<file path="src/rtl/fp_div_pkg.sv">
// Shared types and helpers for the single-precision divider.
package fp_pkg;

    localparam int EXP_BIAS = 127;

    localparam logic [31:0] FP_POS_INF = 32'h7F80_0000;
    localparam logic [31:0] FP_NEG_INF = 32'hFF80_0000;

    typedef enum logic [1:0] {
        FP_ZERO = 2'd0,
        FP_NORM = 2'd1,
        FP_INF  = 2'd2,
        FP_NAN  = 2'd3
    } fp_class_e;

    typedef enum logic [1:0] {
        IDLE = 2'd0,
        DIV  = 2'd1,
        NORM = 2'd2,
        DONE = 2'd3
    } fp_state_e;

    // Denormals (exponent 0) are flushed to zero.
    function automatic fp_class_e classify(input logic [7:0] exp_f, input logic [22:0] man_f);
        fp_class_e cls;
        if (exp_f == 8'hFF) begin
            if (man_f != 23'd0) begin
                cls = FP_NAN;
            end else begin
                cls = FP_INF;
            end
        end else if (exp_f == 8'h00) begin
            cls = FP_ZERO;
        end else begin
            cls = FP_NORM;
        end
        return cls;
    endfunction

endpackage

</file>
<file path="src/rtl/fp_div_if.sv">
// Operand/result handshake bundle for fp_div.
interface fp_div_if;
    logic        in_valid;
    logic        in_ready;
    logic [31:0] a;
    logic [31:0] b;
    logic        out_valid;
    logic        out_ready;
    logic [31:0] result;
    logic        div_by_zero;

    modport master (
        output in_valid, a, b, out_ready,
        input  in_ready, out_valid, result, div_by_zero
    );

    modport slave (
        input  in_valid, a, b, out_ready,
        output in_ready, out_valid, result, div_by_zero
    );
endinterface

</file>
<file path="src/rtl/fp_div_mant_core.sv">
// 24-bit restoring divider producing a 25-bit quotient, one bit per cycle.
// done is high during the final iteration; quotient is complete after that edge.
module fp_div_mant_core (
    input  logic        clk,
    input  logic        rst_n,
    input  logic        start,
    input  logic [23:0] dividend,
    input  logic [23:0] divisor,
    output logic        busy,
    output logic        done,
    output logic [24:0] quotient
);
    logic [24:0] r_rem;
    logic [23:0] r_div;
    logic [24:0] r_q;
    logic [4:0]  r_cnt;
    logic        r_busy;

    logic        w_ge;
    logic [23:0] w_diff;

    // After a successful subtract the remainder is below the divisor, so 24 bits suffice.
    assign w_ge   = (r_rem >= {1'b0, r_div});
    assign w_diff = r_rem[23:0] - r_div;

    // One quotient bit per cycle, MSB (bit 24) first.
    always_ff @(posedge clk or negedge rst_n) begin
        if (!rst_n) begin
            r_rem  <= 25'd0;
            r_div  <= 24'd0;
            r_q    <= 25'd0;
            r_cnt  <= 5'd0;
            r_busy <= 1'b0;
        end else if (start) begin
            r_rem  <= {1'b0, dividend};
            r_div  <= divisor;
            r_q    <= 25'd0;
            r_cnt  <= 5'd24;
            r_busy <= 1'b1;
        end else if (r_busy) begin
            if (w_ge) begin
                r_rem <= {w_diff, 1'b0};
                r_q   <= r_q | (25'd1 << r_cnt);
            end else begin
                r_rem <= {r_rem[23:0], 1'b0};
            end
            r_cnt <= r_cnt - 5'd1;
            if (r_cnt == 5'd0) begin
                r_busy <= 1'b0;
            end else begin
                r_busy <= 1'b1;
            end
        end else begin
            r_busy <= 1'b0;
        end
    end

    assign busy     = r_busy;
    assign done     = r_busy && (r_cnt == 5'd0);
    assign quotient = r_q;
endmodule

</file>
<file path="src/rtl/fp_div.sv">
// Iterative IEEE-754 single-precision divider, truncating, one op in flight.
module fp_div
    import fp_pkg::*;
#(
    parameter logic [31:0] NAN_VALUE = 32'hFFFF_FFFF
) (
    input  logic     clk,
    input  logic     rst_n,
    fp_div_if.slave  bus
);
    localparam logic [1:0] S_IDLE = IDLE;
    localparam logic [1:0] S_DIV  = DIV;
    localparam logic [1:0] S_NORM = NORM;
    localparam logic [1:0] S_DONE = DONE;

    localparam logic signed [9:0] BIAS_HI = 10'(EXP_BIAS);
    localparam logic signed [9:0] BIAS_LO = 10'(EXP_BIAS - 1);

    logic [1:0]  r_state;
    logic        r_in_ready;
    logic        r_out_valid;
    logic [31:0] r_result;
    logic        r_dbz;
    logic        r_sign;
    logic [7:0]  r_exp_a;
    logic [7:0]  r_exp_b;
    logic        r_special;
    logic [31:0] r_spec_res;
    logic        r_spec_dbz;

    fp_class_e   w_cls_a;
    fp_class_e   w_cls_b;
    logic        w_sign;
    logic        w_accept;
    logic        w_special;
    logic [31:0] w_spec_res;
    logic        w_spec_dbz;
    logic        w_core_busy;
    logic        w_core_done;
    logic [24:0] w_quot;
    logic signed [9:0] w_e;
    logic [22:0] w_mant;
    logic [31:0] w_norm_res;
    logic        w_norm_dbz;

    assign w_cls_a  = classify(bus.a[30:23], bus.a[22:0]);
    assign w_cls_b  = classify(bus.b[30:23], bus.b[22:0]);
    assign w_sign   = bus.a[31] ^ bus.b[31];
    assign w_accept = bus.in_valid && r_in_ready;

    // Decide at accept whether the operand classes bypass the mantissa divider.
    always_comb begin
        w_special  = 1'b1;
        w_spec_res = 32'd0;
        w_spec_dbz = 1'b0;
        if ((w_cls_a == FP_NAN) || (w_cls_b == FP_NAN)) begin
            w_spec_res = NAN_VALUE;
        end else begin
            case (w_cls_a)
                FP_ZERO: begin
                    if (w_cls_b == FP_ZERO) begin
                        w_spec_res = NAN_VALUE;
                    end else begin
                        w_spec_res = {w_sign, 31'd0};
                    end
                end
                FP_INF: begin
                    if (w_cls_b == FP_INF) begin
                        w_spec_res = NAN_VALUE;
                    end else begin
                        w_spec_res = w_sign ? FP_NEG_INF : FP_POS_INF;
                    end
                end
                FP_NORM: begin
                    case (w_cls_b)
                        FP_ZERO: begin
                            w_spec_res = w_sign ? FP_NEG_INF : FP_POS_INF;
                            w_spec_dbz = 1'b1;
                        end
                        FP_INF:  w_spec_res = {w_sign, 31'd0};
                        default: w_special  = 1'b0;
                    endcase
                end
                default: w_spec_res = NAN_VALUE;
            endcase
        end
    end

    fp_div_mant_core u_core (
        .clk      (clk),
        .rst_n    (rst_n),
        .start    (w_accept && !w_special),
        .dividend ({1'b1, bus.a[22:0]}),
        .divisor  ({1'b1, bus.b[22:0]}),
        .busy     (w_core_busy),
        .done     (w_core_done),
        .quotient (w_quot)
    );

    assign w_e    = $signed({2'b00, r_exp_a}) - $signed({2'b00, r_exp_b})
                  + (w_quot[24] ? BIAS_HI : BIAS_LO);
    assign w_mant = w_quot[24] ? w_quot[23:1] : w_quot[22:0];

    // Normalise the quotient and clamp the exponent, or pass a special result through.
    always_comb begin
        w_norm_res = 32'd0;
        w_norm_dbz = 1'b0;
        if (r_special) begin
            w_norm_res = r_spec_res;
            w_norm_dbz = r_spec_dbz;
        end else if (w_e >= 10'sd255) begin
            w_norm_res = r_sign ? FP_NEG_INF : FP_POS_INF;
        end else if (w_e <= 10'sd0) begin
            w_norm_res = {r_sign, 31'd0};
        end else begin
            w_norm_res = {r_sign, w_e[7:0], w_mant};
        end
    end

    // Control FSM; special cases take the NORM stage too, giving a one-cycle latency.
    always_ff @(posedge clk or negedge rst_n) begin
        if (!rst_n) begin
            r_state     <= S_IDLE;
            r_in_ready  <= 1'b1;
            r_out_valid <= 1'b0;
            r_result    <= 32'd0;
            r_dbz       <= 1'b0;
            r_sign      <= 1'b0;
            r_exp_a     <= 8'd0;
            r_exp_b     <= 8'd0;
            r_special   <= 1'b0;
            r_spec_res  <= 32'd0;
            r_spec_dbz  <= 1'b0;
        end else begin
            case (r_state)
                S_IDLE: begin
                    if (w_accept) begin
                        r_sign     <= w_sign;
                        r_exp_a    <= bus.a[30:23];
                        r_exp_b    <= bus.b[30:23];
                        r_special  <= w_special;
                        r_spec_res <= w_spec_res;
                        r_spec_dbz <= w_spec_dbz;
                        r_in_ready <= 1'b0;
                        r_state    <= w_special ? S_NORM : S_DIV;
                    end else begin
                        r_state <= S_IDLE;
                    end
                end
                S_DIV: begin
                    if (w_core_done) begin
                        r_state <= S_NORM;
                    end else begin
                        r_state <= S_DIV;
                    end
                end
                S_NORM: begin
                    r_result    <= w_norm_res;
                    r_dbz       <= w_norm_dbz;
                    r_out_valid <= 1'b1;
                    r_state     <= S_DONE;
                end
                S_DONE: begin
                    if (bus.out_ready) begin
                        r_out_valid <= 1'b0;
                        r_in_ready  <= 1'b1;
                        r_state     <= S_IDLE;
                    end else begin
                        r_state <= S_DONE;
                    end
                end
                default: begin
                    r_state     <= S_IDLE;
                    r_in_ready  <= 1'b1;
                    r_out_valid <= 1'b0;
                end
            endcase
        end
    end

    assign bus.in_ready    = r_in_ready;
    assign bus.out_valid   = r_out_valid;
    assign bus.result      = r_result;
    assign bus.div_by_zero = r_dbz;

    logic w_unused;
    assign w_unused = w_core_busy;
endmodule
</file>
<file path="src/flat_wrapper.sv">
// flat-port wrapper written by rule: the top's interface ports become plain ports
module fp_div_flat import fp_pkg::*;
#(
    parameter logic [31:0] NAN_VALUE = 32'hFFFF_FFFF
)
  (clk, rst_n, bus_in_valid, bus_a, bus_b, bus_out_ready, bus_in_ready, bus_out_valid, bus_result, bus_div_by_zero);
  fp_div_if bus_i ();
  input  logic clk;
  input  logic rst_n;
  input wire logic [$bits(bus_i.in_valid)-1:0] bus_in_valid;
  input wire logic [$bits(bus_i.a)-1:0] bus_a;
  input wire logic [$bits(bus_i.b)-1:0] bus_b;
  input wire logic [$bits(bus_i.out_ready)-1:0] bus_out_ready;
  output wire logic [$bits(bus_i.in_ready)-1:0] bus_in_ready;
  output wire logic [$bits(bus_i.out_valid)-1:0] bus_out_valid;
  output wire logic [$bits(bus_i.result)-1:0] bus_result;
  output wire logic [$bits(bus_i.div_by_zero)-1:0] bus_div_by_zero;
  assign bus_i.in_valid = bus_in_valid;
  assign bus_i.a = bus_a;
  assign bus_i.b = bus_b;
  assign bus_i.out_ready = bus_out_ready;
  assign bus_in_ready = bus_i.in_ready;
  assign bus_out_valid = bus_i.out_valid;
  assign bus_result = bus_i.result;
  assign bus_div_by_zero = bus_i.div_by_zero;
  fp_div #(.NAN_VALUE(NAN_VALUE)) u_core (.clk(clk), .rst_n(rst_n), .bus(bus_i));
endmodule
</file>
<file path="config.mk">
export PLATFORM = asap7
export DESIGN_NAME = fp_div_flat
export DESIGN_NICKNAME = d
export VERILOG_FILES = /design/src/rtl/fp_div_pkg.sv /design/src/rtl/fp_div_if.sv /design/src/rtl/fp_div_mant_core.sv /design/src/rtl/fp_div.sv /design/src/flat_wrapper.sv
export SDC_FILE = /design/constraint.sdc
export NUM_CORES = 1
export LEC_CHECK = 0
export ABC_AREA = 1
export ABC_CLOCK_PERIOD_IN_PS = 470
export BUFFER_PORTS_ARGS = -buffer_cell BUFx2_ASAP7_75t_R
export CORE_ASPECT_RATIO = 0.75
export CORE_MARGIN = 1
export CORE_UTILIZATION = 45
export CORNER = BC
export CTS_CLUSTER_SIZE = 25
export DETAILED_ROUTE_END_ITERATION = 16
export PLACE_DENSITY = 0.75
export REMOVE_ABC_BUFFERS = 1
export SLEW_MARGIN = 20
export SYNTH_ARGS = -nofsm -noshare
export SYNTH_HDL_FRONTEND = slang
export SYNTH_SLANG_ARGS = --single-unit
</file>
<file path="constraint.sdc">
# times in ps, capacitances in fF
create_clock -name clk -period 470 [get_ports clk]
set_input_delay 23.5 -clock clk [delete_from_list [all_inputs] [get_ports clk]]
set_output_delay 23.5 -clock clk [all_outputs]
set_load 0.5 [all_outputs]
</file>
==> reports/metrics.yaml, run 1 <==
run_status: "completed"
synth_top_cells_by_area: "DFFASRHQNx1, AO21x1, NOR2x1"
worstPathMaxFanout: 22
drt_first_pass_iters: 4
post_synth_most_frequent_cells: "DFFASRHQNx1, INVx1, AO21x1"
synth.largest_area_cell: "DFFASRHQNx1"
power.combinational.fraction_pct: 7.8
ys_warn_count: 1
core_um2: 317
ys.flop_type: "DFFASRHQNx1"
clk_latency_ps: 64
worst_clock_skew_ps: 4.73
synth-seq-cells: 139
drive_gt1_share_pct: 33.0
timing.final.hold_violations: 0
worst_slew_pin_slew_ps: 229
via_count_of_the_first_global_routing_pass: 10300
ant_nets: 0
place_hpwl_mm: 2.14
num-fill-cells: 1585
routedLengthm2_mm: 1.13
area_delta_synth_final_pct: 21.9
postLayoutCellArea_um2: 176
hold_class: "input pin to flip-flop"
p_int_w: 0.000613
drt-wirelength-per-cell_um: 1.88
netlist_instances: 1084
finalWirelength_mm: 2.99
setup_viol: 0
utilization_pct: 55.4
nNetsFinal: 1540
crit_path_start_kind: "flip-flop"
global_route_wire_length_before_repair_mm: 4.94
clkSinkCount: 139
critical_path_required_ps: 517
cts_tree: "built"
maxCapViolations: 0
globalRouteOverflowTotal: 0
cts.htree.levels: 4
fmaxAchievable_mhz: 2340
max-vdd-ir-drop_uv: 2680
power_frac_clock_pct: 55.1
max_slew_margin_pct: 28.4
buffer_ports.inserted: 102
drt_iter0_markers: 226
path_clk_slew_ps: 12
drc: 0
cts.root.buffer_cell: "BUFx4"
syn_area_um2: 144
power.density_nw_per_um2: 4840
power.switching_w: 0.000236
cts_setup_buffers: 0
post_synth.cell_area_avg_um2: 0.133
m3RoutedLength_mm: 1.50
p_sw_share_pct: 27.8
groute.usage.overall_pct: 9.48
grt_setup_unrepaired: "false"
placementRows: 57
power.share.sequential_pct: 37.2
sequential_to_total_area_share_from_yosys_stat_pct: 36.6
setup.worst_path.end_class: "flip-flop"
num_io_pins: 103
post-synth-top-count-cell: "DFFASRHQNx1"
grt_max_degree: 77
power_leakage_nw: 112
critical_path_class: "flip-flop to flip-flop"
numCtsBuffers: 17
fin_crit_sh_pct: 90.9
number_of_vias_per_cell: 6.81
synth-async-reset-ratio_pct: 100
worst_ep_arrival_time_ps: 475
number_of_antenna_repair_diodes: 0
die_h_um: 17.5
starting_density_of_the_core_pct: 45.5
dr_total_vias: 10900
routabilityCongestion: 0.555
m4_length_um: 302
synthDominantCellAreaShare_pct: 36.6
synth_cell_types: 42
postPlaceCellArea_um2: 157
number_of_buffers_on_the_longest_clock_path: 2
period_minus_slack_ps: 427
timing_max_transition_violations_final: 0
die_area_um2: 396
die_x_um: 22.7
stage by stage:
| step | hold slack, ps | std cells | TNS [ps] | setup slack [ps] | total power (W) |
|---|---|---|---|---|---|
| global route | 0.842 | 1595 | 0 | 28.4 | 0.000870 |
| detailed placement | 38.7 | 1389 | 0 | 50.3 | 0.000365 |
| floorplan | -2.29 | 1164 | -5003 | -203 | 0.000336 |
| finish | 2.56 | 1595 | 0 | 42.9 | 0.000849 |
| global placement | 38.5 | 1389 | 0 | 61.1 | 0.000365 |
| CTS | 0.321 | 1592 | 0 | 49.4 | 0.000852 |
logic make-up (layout without fill, tap and decap cells):
kind of cell	count (synthesis)	after routing	synth area share, %
AOI/OAI and AO/OA	301	301	22.7
xor gates and xnor gates	64	64	7.17
adders and majority gates	8	8	0.932
buffers and inverters	200	459	7.68
DFF	139	139	36.6
other	1	139	0.0304
and+or+nand+nor	371	371	24.9
worst paths after layout:
kind                                           start                        end  slack [ps]  cells past startpoint
max                                u_core.r_exp_b[0]       u_core.bus.result[5]          43                     17
min                                        bus_a[11]    u_core.u_core.r_rem[11]           3                      5
max reg2reg                        u_core.r_exp_b[0]       u_core.bus.result[5]          43                     17
min reg2reg                u_core.u_core.quotient[0]  u_core.u_core.quotient[0]          39                      1
max in group asynchronous                      rst_n    u_core.u_core.r_div[14]         347                      4
min in group asynchronous                      rst_n      u_core.bus.result[19]           5                      3
worst max-delay path: stages (launching register included):
cell and delay (ps):
DFFASRHQNx1 52, INVx2 14, NAND2x2 10, FAx1 26, INVx1 20, OAI21x1 9
AOI21x1 12, AO21x1 20, OAI21x1 8, FAx1 23, FAx1 65, INVx1 24
NOR2x1 17, OAI21x1 12, OAI21x1 26, BUFx6f 26, OR3x1 27, AOI21x1 10
routing by layer:
layer  track usage, %  vias to the layer above  share of wire, %
M7                  0                        -                 0
M6                  0                        0                 0
M5               1.86                        0               2.2
M4               2.13                       86                10
M3               19.5                      614                50
M2               22.8                     5958                38
M1                  -                     4206                 -
cells in the final DEF, fill, tap and decap left out, types with 3 or more instances in the layout:
cell type	instances
AND2x2	78
AND3x1	27
AND4x1	10
AND5x1	19
AO21x1	120
AO22x1	3
AOI21x1	75
AOI22x1	27
BUFx10	16
BUFx2	277
BUFx3	6
BUFx6f	4
DFFASRHQNx1	139
FAx1	4
INVx1	136
INVx2	3
INVx3	3
INVx4	3
INVx5	4
MAJx2	4
NAND2x1	45
NAND2x2	5
NAND3x1	24
NOR2x1	118
OA21x2	12
OAI21x1	56
OR3x1	26
OR4x1	7
OR5x1	4
TIEHIx1	139
XNOR2x2	26
XOR2x1	4
XOR2x2	34
cell type report:
class	instances	area, µm²	area share (%)
Multi-Input combinational cell	744	80.3	45.7
Clock inverter	9	1.30	0.739
Inverter	142	6.36	3.62
Sequential cell	139	52.7	30.0
Timing Repair Buffer	285	21.2	12.1
Tap cell	114	3.32	1.89
Clock buffer	23	4.33	2.47
Tie cell	139	6.08	3.46
power groups by stage:
stage / clock network [W] / registers (W) / logic, W
after floorplan: 0 / 0.000323 / 0.0000133
after global placement: 0 / 0.000323 / 0.0000416
after detailed placement: 0 / 0.000323 / 0.0000418
after CTS: 0.000471 / 0.000316 / 0.0000645
after global routing: 0.000486 / 0.000315 / 0.0000698
final: 0.000467 / 0.000315 / 0.0000660
flip-flops by register name, indices dropped and copies added (netlist names):
| register | count |
|---|---|
| u_core.bus.in_ready | 1 |
| u_core.u_core.r_div | 24 |
| u_core.r_state | 2 |
| u_core.bus.div_by_zero | 1 |
| u_core.u_core.quotient | 25 |
| u_core.bus.result | 32 |
| u_core.r_special | 1 |
| u_core.r_exp_b | 8 |
| u_core.u_core.busy | 1 |
| u_core.r_sign | 1 |
| u_core.r_spec_dbz | 1 |
| u_core.u_core.r_rem | 25 |
| u_core.bus.out_valid | 1 |
| u_core.u_core.r_cnt | 5 |
| u_core.r_exp_a | 8 |
| u_core.r_spec_res | 3 |
timing repair:
item / in CTS / in global routing
hold endpoints to repair: 101 / 6
gates resized for setup: 0 / 0
hold buffers: 171 / 3
Note: power is estimated with default switching activity, not from simulation.
==> run 2: changes to the inputs <==
Settings changed: CELL_PAD_IN_SITES_DETAIL_PLACEMENT from default to 2, CELL_PAD_IN_SITES_GLOBAL_PLACEMENT from default to 2, CORE_UTILIZATION 45 to 40, PLACE_DENSITY 0.75 to 0.92.
==> reports/metrics.yaml, run 2 (synthesis gave the netlist of run 1 again) <==
core_um2: 354
m3RoutedLength_mm: 2.25
number_of_vias_per_cell: 7.19
cts_setup_buffers: 0
critical_path.top_delay_family: "adder cells"
path_clk_slew_ps: 12
report.power.total_w: 0.00100
dr_total_vias: 11400
path_cells: "INVx2 -> NAND2x2 -> FAx1 -> INVx1 -> OAI21x1 -> AOI21x1 -> AO21x1 -> OAI21x1 -> FAx1 -> FAx1 -> INVx1 -> NOR2x1 -> OAI21x1 -> OAI21x1 -> BUFx6f -> OR3x1 -> AOI21x1"
crit_path_start_kind: "flip-flop"
nNetsFinal: 1525
worstPathMaxFanout: 21
buffer_ports.inserted: 102
worst_clock_skew_ps: 9.81
period_minus_slack_ps: 439
drive_gt1_share_pct: 32.3
power.density_nw_per_um2: 5670
run_status: "completed"
fmaxAchievable_mhz: 2280
drt_iter0_markers: 293
grt_setup_unrepaired: "false"
critical_path.slowest_cell: "FAx1"
cts_tree: "built"
commonest_non_fill_non_tap_cells_in_the_layout: "BUFx2, DFFASRHQNx1, TIEHIx1"
starting_density_of_the_core_pct: 40.6
globalRouteOverflowTotal: 0
mostFrequentLayoutCell: "BUFx2"
number_of_standard_cells_in_the_final_layout_excluding_fillers: 1586
clkSinkCount: 139
area_taken_by_multi_input_logic_gates_um2: 80.3
m4_length_um: 259
postLayoutCellArea_um2: 176
number_of_cells_on_the_worst_reg_to_reg_path: 17
cts_hold_buf: 154
die_x_um: 23.9
routabilityCongestion: 0.542
place_hpwl_mm: 2.58
number_of_buffers_on_the_longest_clock_path: 2
number_of_antenna_repair_diodes: 0
critical_path_class: "flip-flop to flip-flop"
drt_first_pass_iters: 4
worst_slew_pin_slew_ps: 170
finalSetupTns_ps: 0
cts.htree.levels: 4
num_io_pins: 103
utilization_pct: 49.8
placementRows: 60
drt-wirelength-per-cell_um: 2.59
grt_max_degree: 71
timing_max_transition_violations_final: 0
fin_crit_sh_pct: 93.5
layout.area.seq_um2: 52.7
numCtsBuffers: 17
cts.root.buffer_cell: "BUFx8"
critical_path_required_ps: 516
routedLengthm2_mm: 1.51
max_stage_delay_ps: 68
die_h_um: 18.4
ant_nets: 0
maxCapViolations: 0
timing.final.hold_violations: 0
via_count_of_the_first_global_routing_pass: 11200
max_slew_margin_pct: 46.9
drc: 0
worst_ep_arrival_time_ps: 486
groute.usage.overall_pct: 11.3
clk_latency_ps: 67
post_cts.resized_instances: 0
global_route_wire_length_before_repair_mm: 6.31
num-fill-cells: 2369
placedCellCount: 1395
critical_path_cell_count: 17
max-vdd-ir-drop_uv: 3330
finalWirelength_mm: 4.11
timing.critical_path.buf_inv: 4
postPlaceCellArea_um2: 157
cp_common_cell: "OAI21x1"
setup_viol: 0
setup.worst_path.end_class: "flip-flop"
area_delta_synth_final_pct: 22.5
hold_class: "input pin to asynchronous set/reset pin"
die_area_um2: 441
power_leakage_nw: 112
number_of_flip_flops_under_the_largest_register_name: 32
-- run 2: report_power, final --
| part | switching [W] | internal (W) | leakage, nW |
|---|---|---|---|
| Clock | 0.000242 | 0.000372 | 6.77 |
| Combinational | 0.0000390 | 0.0000302 | 89.6 |
| Sequential | 0 | 0.000316 | 16.1 |
| Total | 0.000281 | 0.000719 | 112 |
-- run 2: final cells by class --
class	count	share of cell area [%]
well taps	120	1.98
tie cells	139	3.45
flip-flops and latches	139	29.9
multi-input cells	744	45.5
clock buffers	19	3.24
inverters	142	3.60
clock inverters	13	0.976
repair buffers	270	11.3
-- run 2: per-stage QoR --
| step | hold WS [ps] | worst slack, ps |
|---|---|---|
| global route | 1.06 | 13.5 |
| floorplan | -2.29 | -203 |
| global placement | 38.7 | 55.2 |
| detailed placement | 39.3 | 39.4 |
| finish | 1.18 | 30.6 |
| CTS | 0.0605 | 32.5 |
-- run 2: worst min-delay path: stages --
cell and delay [ps]:
BUFx2 10, BUFx2 11, BUFx2 12, BUFx3 25
-- run 2: path summary, 6_finish.rpt --
| path | start | end | slack [ps] |
|---|---|---|---|
| setup / recovery | u_core.r_exp_b[0] | u_core.bus.result[3] | 31 |
| hold / removal | rst_n | u_core.bus.result[24] | 1 |
| setup reg to reg | u_core.r_exp_b[0] | u_core.bus.result[3] | 31 |
| hold reg to reg | u_core.u_core.quotient[0] | u_core.u_core.quotient[0] | 40 |
| max in group asynchronous | rst_n | u_core.u_core.r_rem[5] | 382 |
| min in group clk | bus_b[29] | u_core.r_exp_b[6] | 1 |
-- run 2: routing by layer --
metal / vias to the layer above / share of wire [%] / global-route usage (%)
M7: - / 0 / 0
M5: 0 / 2.2 / 2.32
M1: 4177 / - / -
M6: 0 / 0 / 0
M3: 546 / 55 / 25.5
M2: 6594 / 37 / 24.6
M4: 89 / 6.3 / 2.39
==> run 3: changes to the inputs <==
Settings changed: ABC_CLOCK_PERIOD_IN_PS 470 to 440.
Clock period 470 ps to 440 ps, I/O delays scaled along.
==> reports/metrics.yaml, run 3 (synthesis gave the netlist of run 1 again) <==
run_status: "completed"
drive_gt1_share_pct: 32.4
drt-wirelength-per-cell_um: 2.65
fin_crit_sh_pct: 98.5
path_clk_slew_ps: 12
mostFrequentLayoutCell: "BUFx2"
clkSinkCount: 139
groute.usage.overall_pct: 11.5
grt_max_degree: 81
finalWirelength_mm: 4.21
worst_slew_pin_slew_ps: 181
max_slew_margin_pct: 43.4
num_io_pins: 103
worst_clock_skew_ps: 8.74
finalSetupTns_ps: 0
power_leakage_nw: 113
critical_path.top_delay_family: "adder cells"
number_of_vias_per_cell: 7.17
drt_iter0_markers: 295
final.hold.worst_slack_ps: 0.265
cts.root.buffer_cell: "BUFx8"
crit_path_start_kind: "flip-flop"
cp_common_cell: "OAI21x1"
critical_path_required_ps: 482
dr_total_vias: 11400
placementRows: 60
cts_tree: "built"
timing.final.hold_violations: 0
area_delta_synth_final_pct: 22.9
number_of_antenna_repair_diodes: 0
critical_path_class: "flip-flop to flip-flop"
worstPathMaxFanout: 29
timing.critical_path.buf_inv: 4
via_count_of_the_first_global_routing_pass: 11200
numCtsBuffers: 17
report.power.total_w: 0.00107
clk_latency_ps: 64
critical_path.slowest_cell: "FAx1"
setup.worst_path.end_class: "flip-flop"
period_minus_slack_ps: 433
timing_max_transition_violations_final: 0
commonest_non_fill_non_tap_cells_in_the_layout: "BUFx2, DFFASRHQNx1, TIEHIx1"
path_cells: "INVx2 -> NAND2x2 -> FAx1 -> INVx1 -> OAI21x1 -> AOI21x1 -> AO21x1 -> OAI21x1 -> FAx1 -> FAx1 -> INVx1 -> NOR2x1 -> OAI21x1 -> OAI21x1 -> BUFx4f -> OR3x1 -> AOI21x1"
die_x_um: 23.9
hold_class: "input pin to flip-flop"
drt_first_pass_iters: 4
nNetsFinal: 1527
drc: 0
power.density_nw_per_um2: 6070
starting_density_of_the_core_pct: 40.6
buffer_ports.inserted: 102
place_hpwl_mm: 2.58
global_route_wire_length_before_repair_mm: 6.39
max_stage_delay_ps: 65
cts.htree.levels: 4
fmaxAchievable_mhz: 2310
die_h_um: 18.4
number_of_buffers_on_the_longest_clock_path: 2
routabilityCongestion: 0.549
maxCapViolations: 0
number_of_flip_flops_under_the_largest_register_name: 32
setup_viol: 0
core_um2: 354
ant_nets: 0
die_area_um2: 441
max-vdd-ir-drop_uv: 3910
globalRouteOverflowTotal: 0
worst_ep_arrival_time_ps: 475
-- run 3: cell types whose count changed in the layout (fill, tap and decap cells not counted), moves of 2 or more --
cell	change
CKINVDCx6p67	-2
INVx5	-3
CKINVDCx5p33	+2
BUFx2	-2
BUFx3	+3
-- run 3: where the power goes --
group          switching (W)  internal [W]
clock network       0.000252      0.000408
logic              0.0000421     0.0000335
registers                  0      0.000337
-- run 3: per-layer routing --
metal	track usage, %	share of wire [%]	wire length (µm)	up-vias
M2	25.3	37	1580	6572
M6	0	0	0	0
M7	0	0	0	-
M3	25.7	54	2280	553
M4	2.55	6.3	265	86
M1	-	-	-	4180
M5	2.19	2.0	85	0
-- run 3: per-stage QoR --
stage               setup WS, ps  utilization (%)  cell area [µm²]  std cells
finish                      6.75             49.9              177       1588
global route               -2.01             49.9              177       1588
CTS                         7.44             49.7              176       1579
detailed placement          20.3             44.4              157       1396
global placement            34.1             44.4              157       1396
floorplan                   -233                -              145       1164
-- run 3: layout make-up --
class | instances | area (µm²)
Fill cell | 2373 | 177
Inverter | 142 | 6.36
Clock buffer | 22 | 6.09
Clock inverter | 10 | 1.36
Timing Repair Buffer | 272 | 20.6
Sequential cell | 139 | 52.7
Tap cell | 120 | 3.50
Multi-Input combinational cell | 744 | 80.3
Tie cell | 139 | 6.08
-- run 3: final timing paths --
path	start	to	slack (ps)	cells after the start
min in group asynchronous	rst_n	u_core.bus.result[8]	5	4
max	u_core.r_exp_b[0]	u_core.bus.result[7]	7	17
max reg2reg	u_core.r_exp_b[0]	u_core.bus.result[7]	7	17
min	bus_b[26]	u_core.r_exp_b[3]	0.3	4
min reg2reg	u_core.u_core.quotient[0]	u_core.u_core.quotient[0]	40	1
max in group asynchronous	rst_n	u_core.u_core.r_rem[7]	316	6
-- run 3: worst register-to-register path: cells and delay by family, from the launching register on --
family,cells,stage delay [ps]
simple gates,3,72
flops,1,51
buf+inv,4,87
fa+ha+maj,3,118
compound gates,7,85
-- run 3: repair_timing --
item / CTS / global route
setup buffers: 0 / 4
hold buffers: 151 / 4
setup endpoints to repair: 0 / 28
hold endpoints to repair: 79 / 36
gates resized for setup: 0 / 2
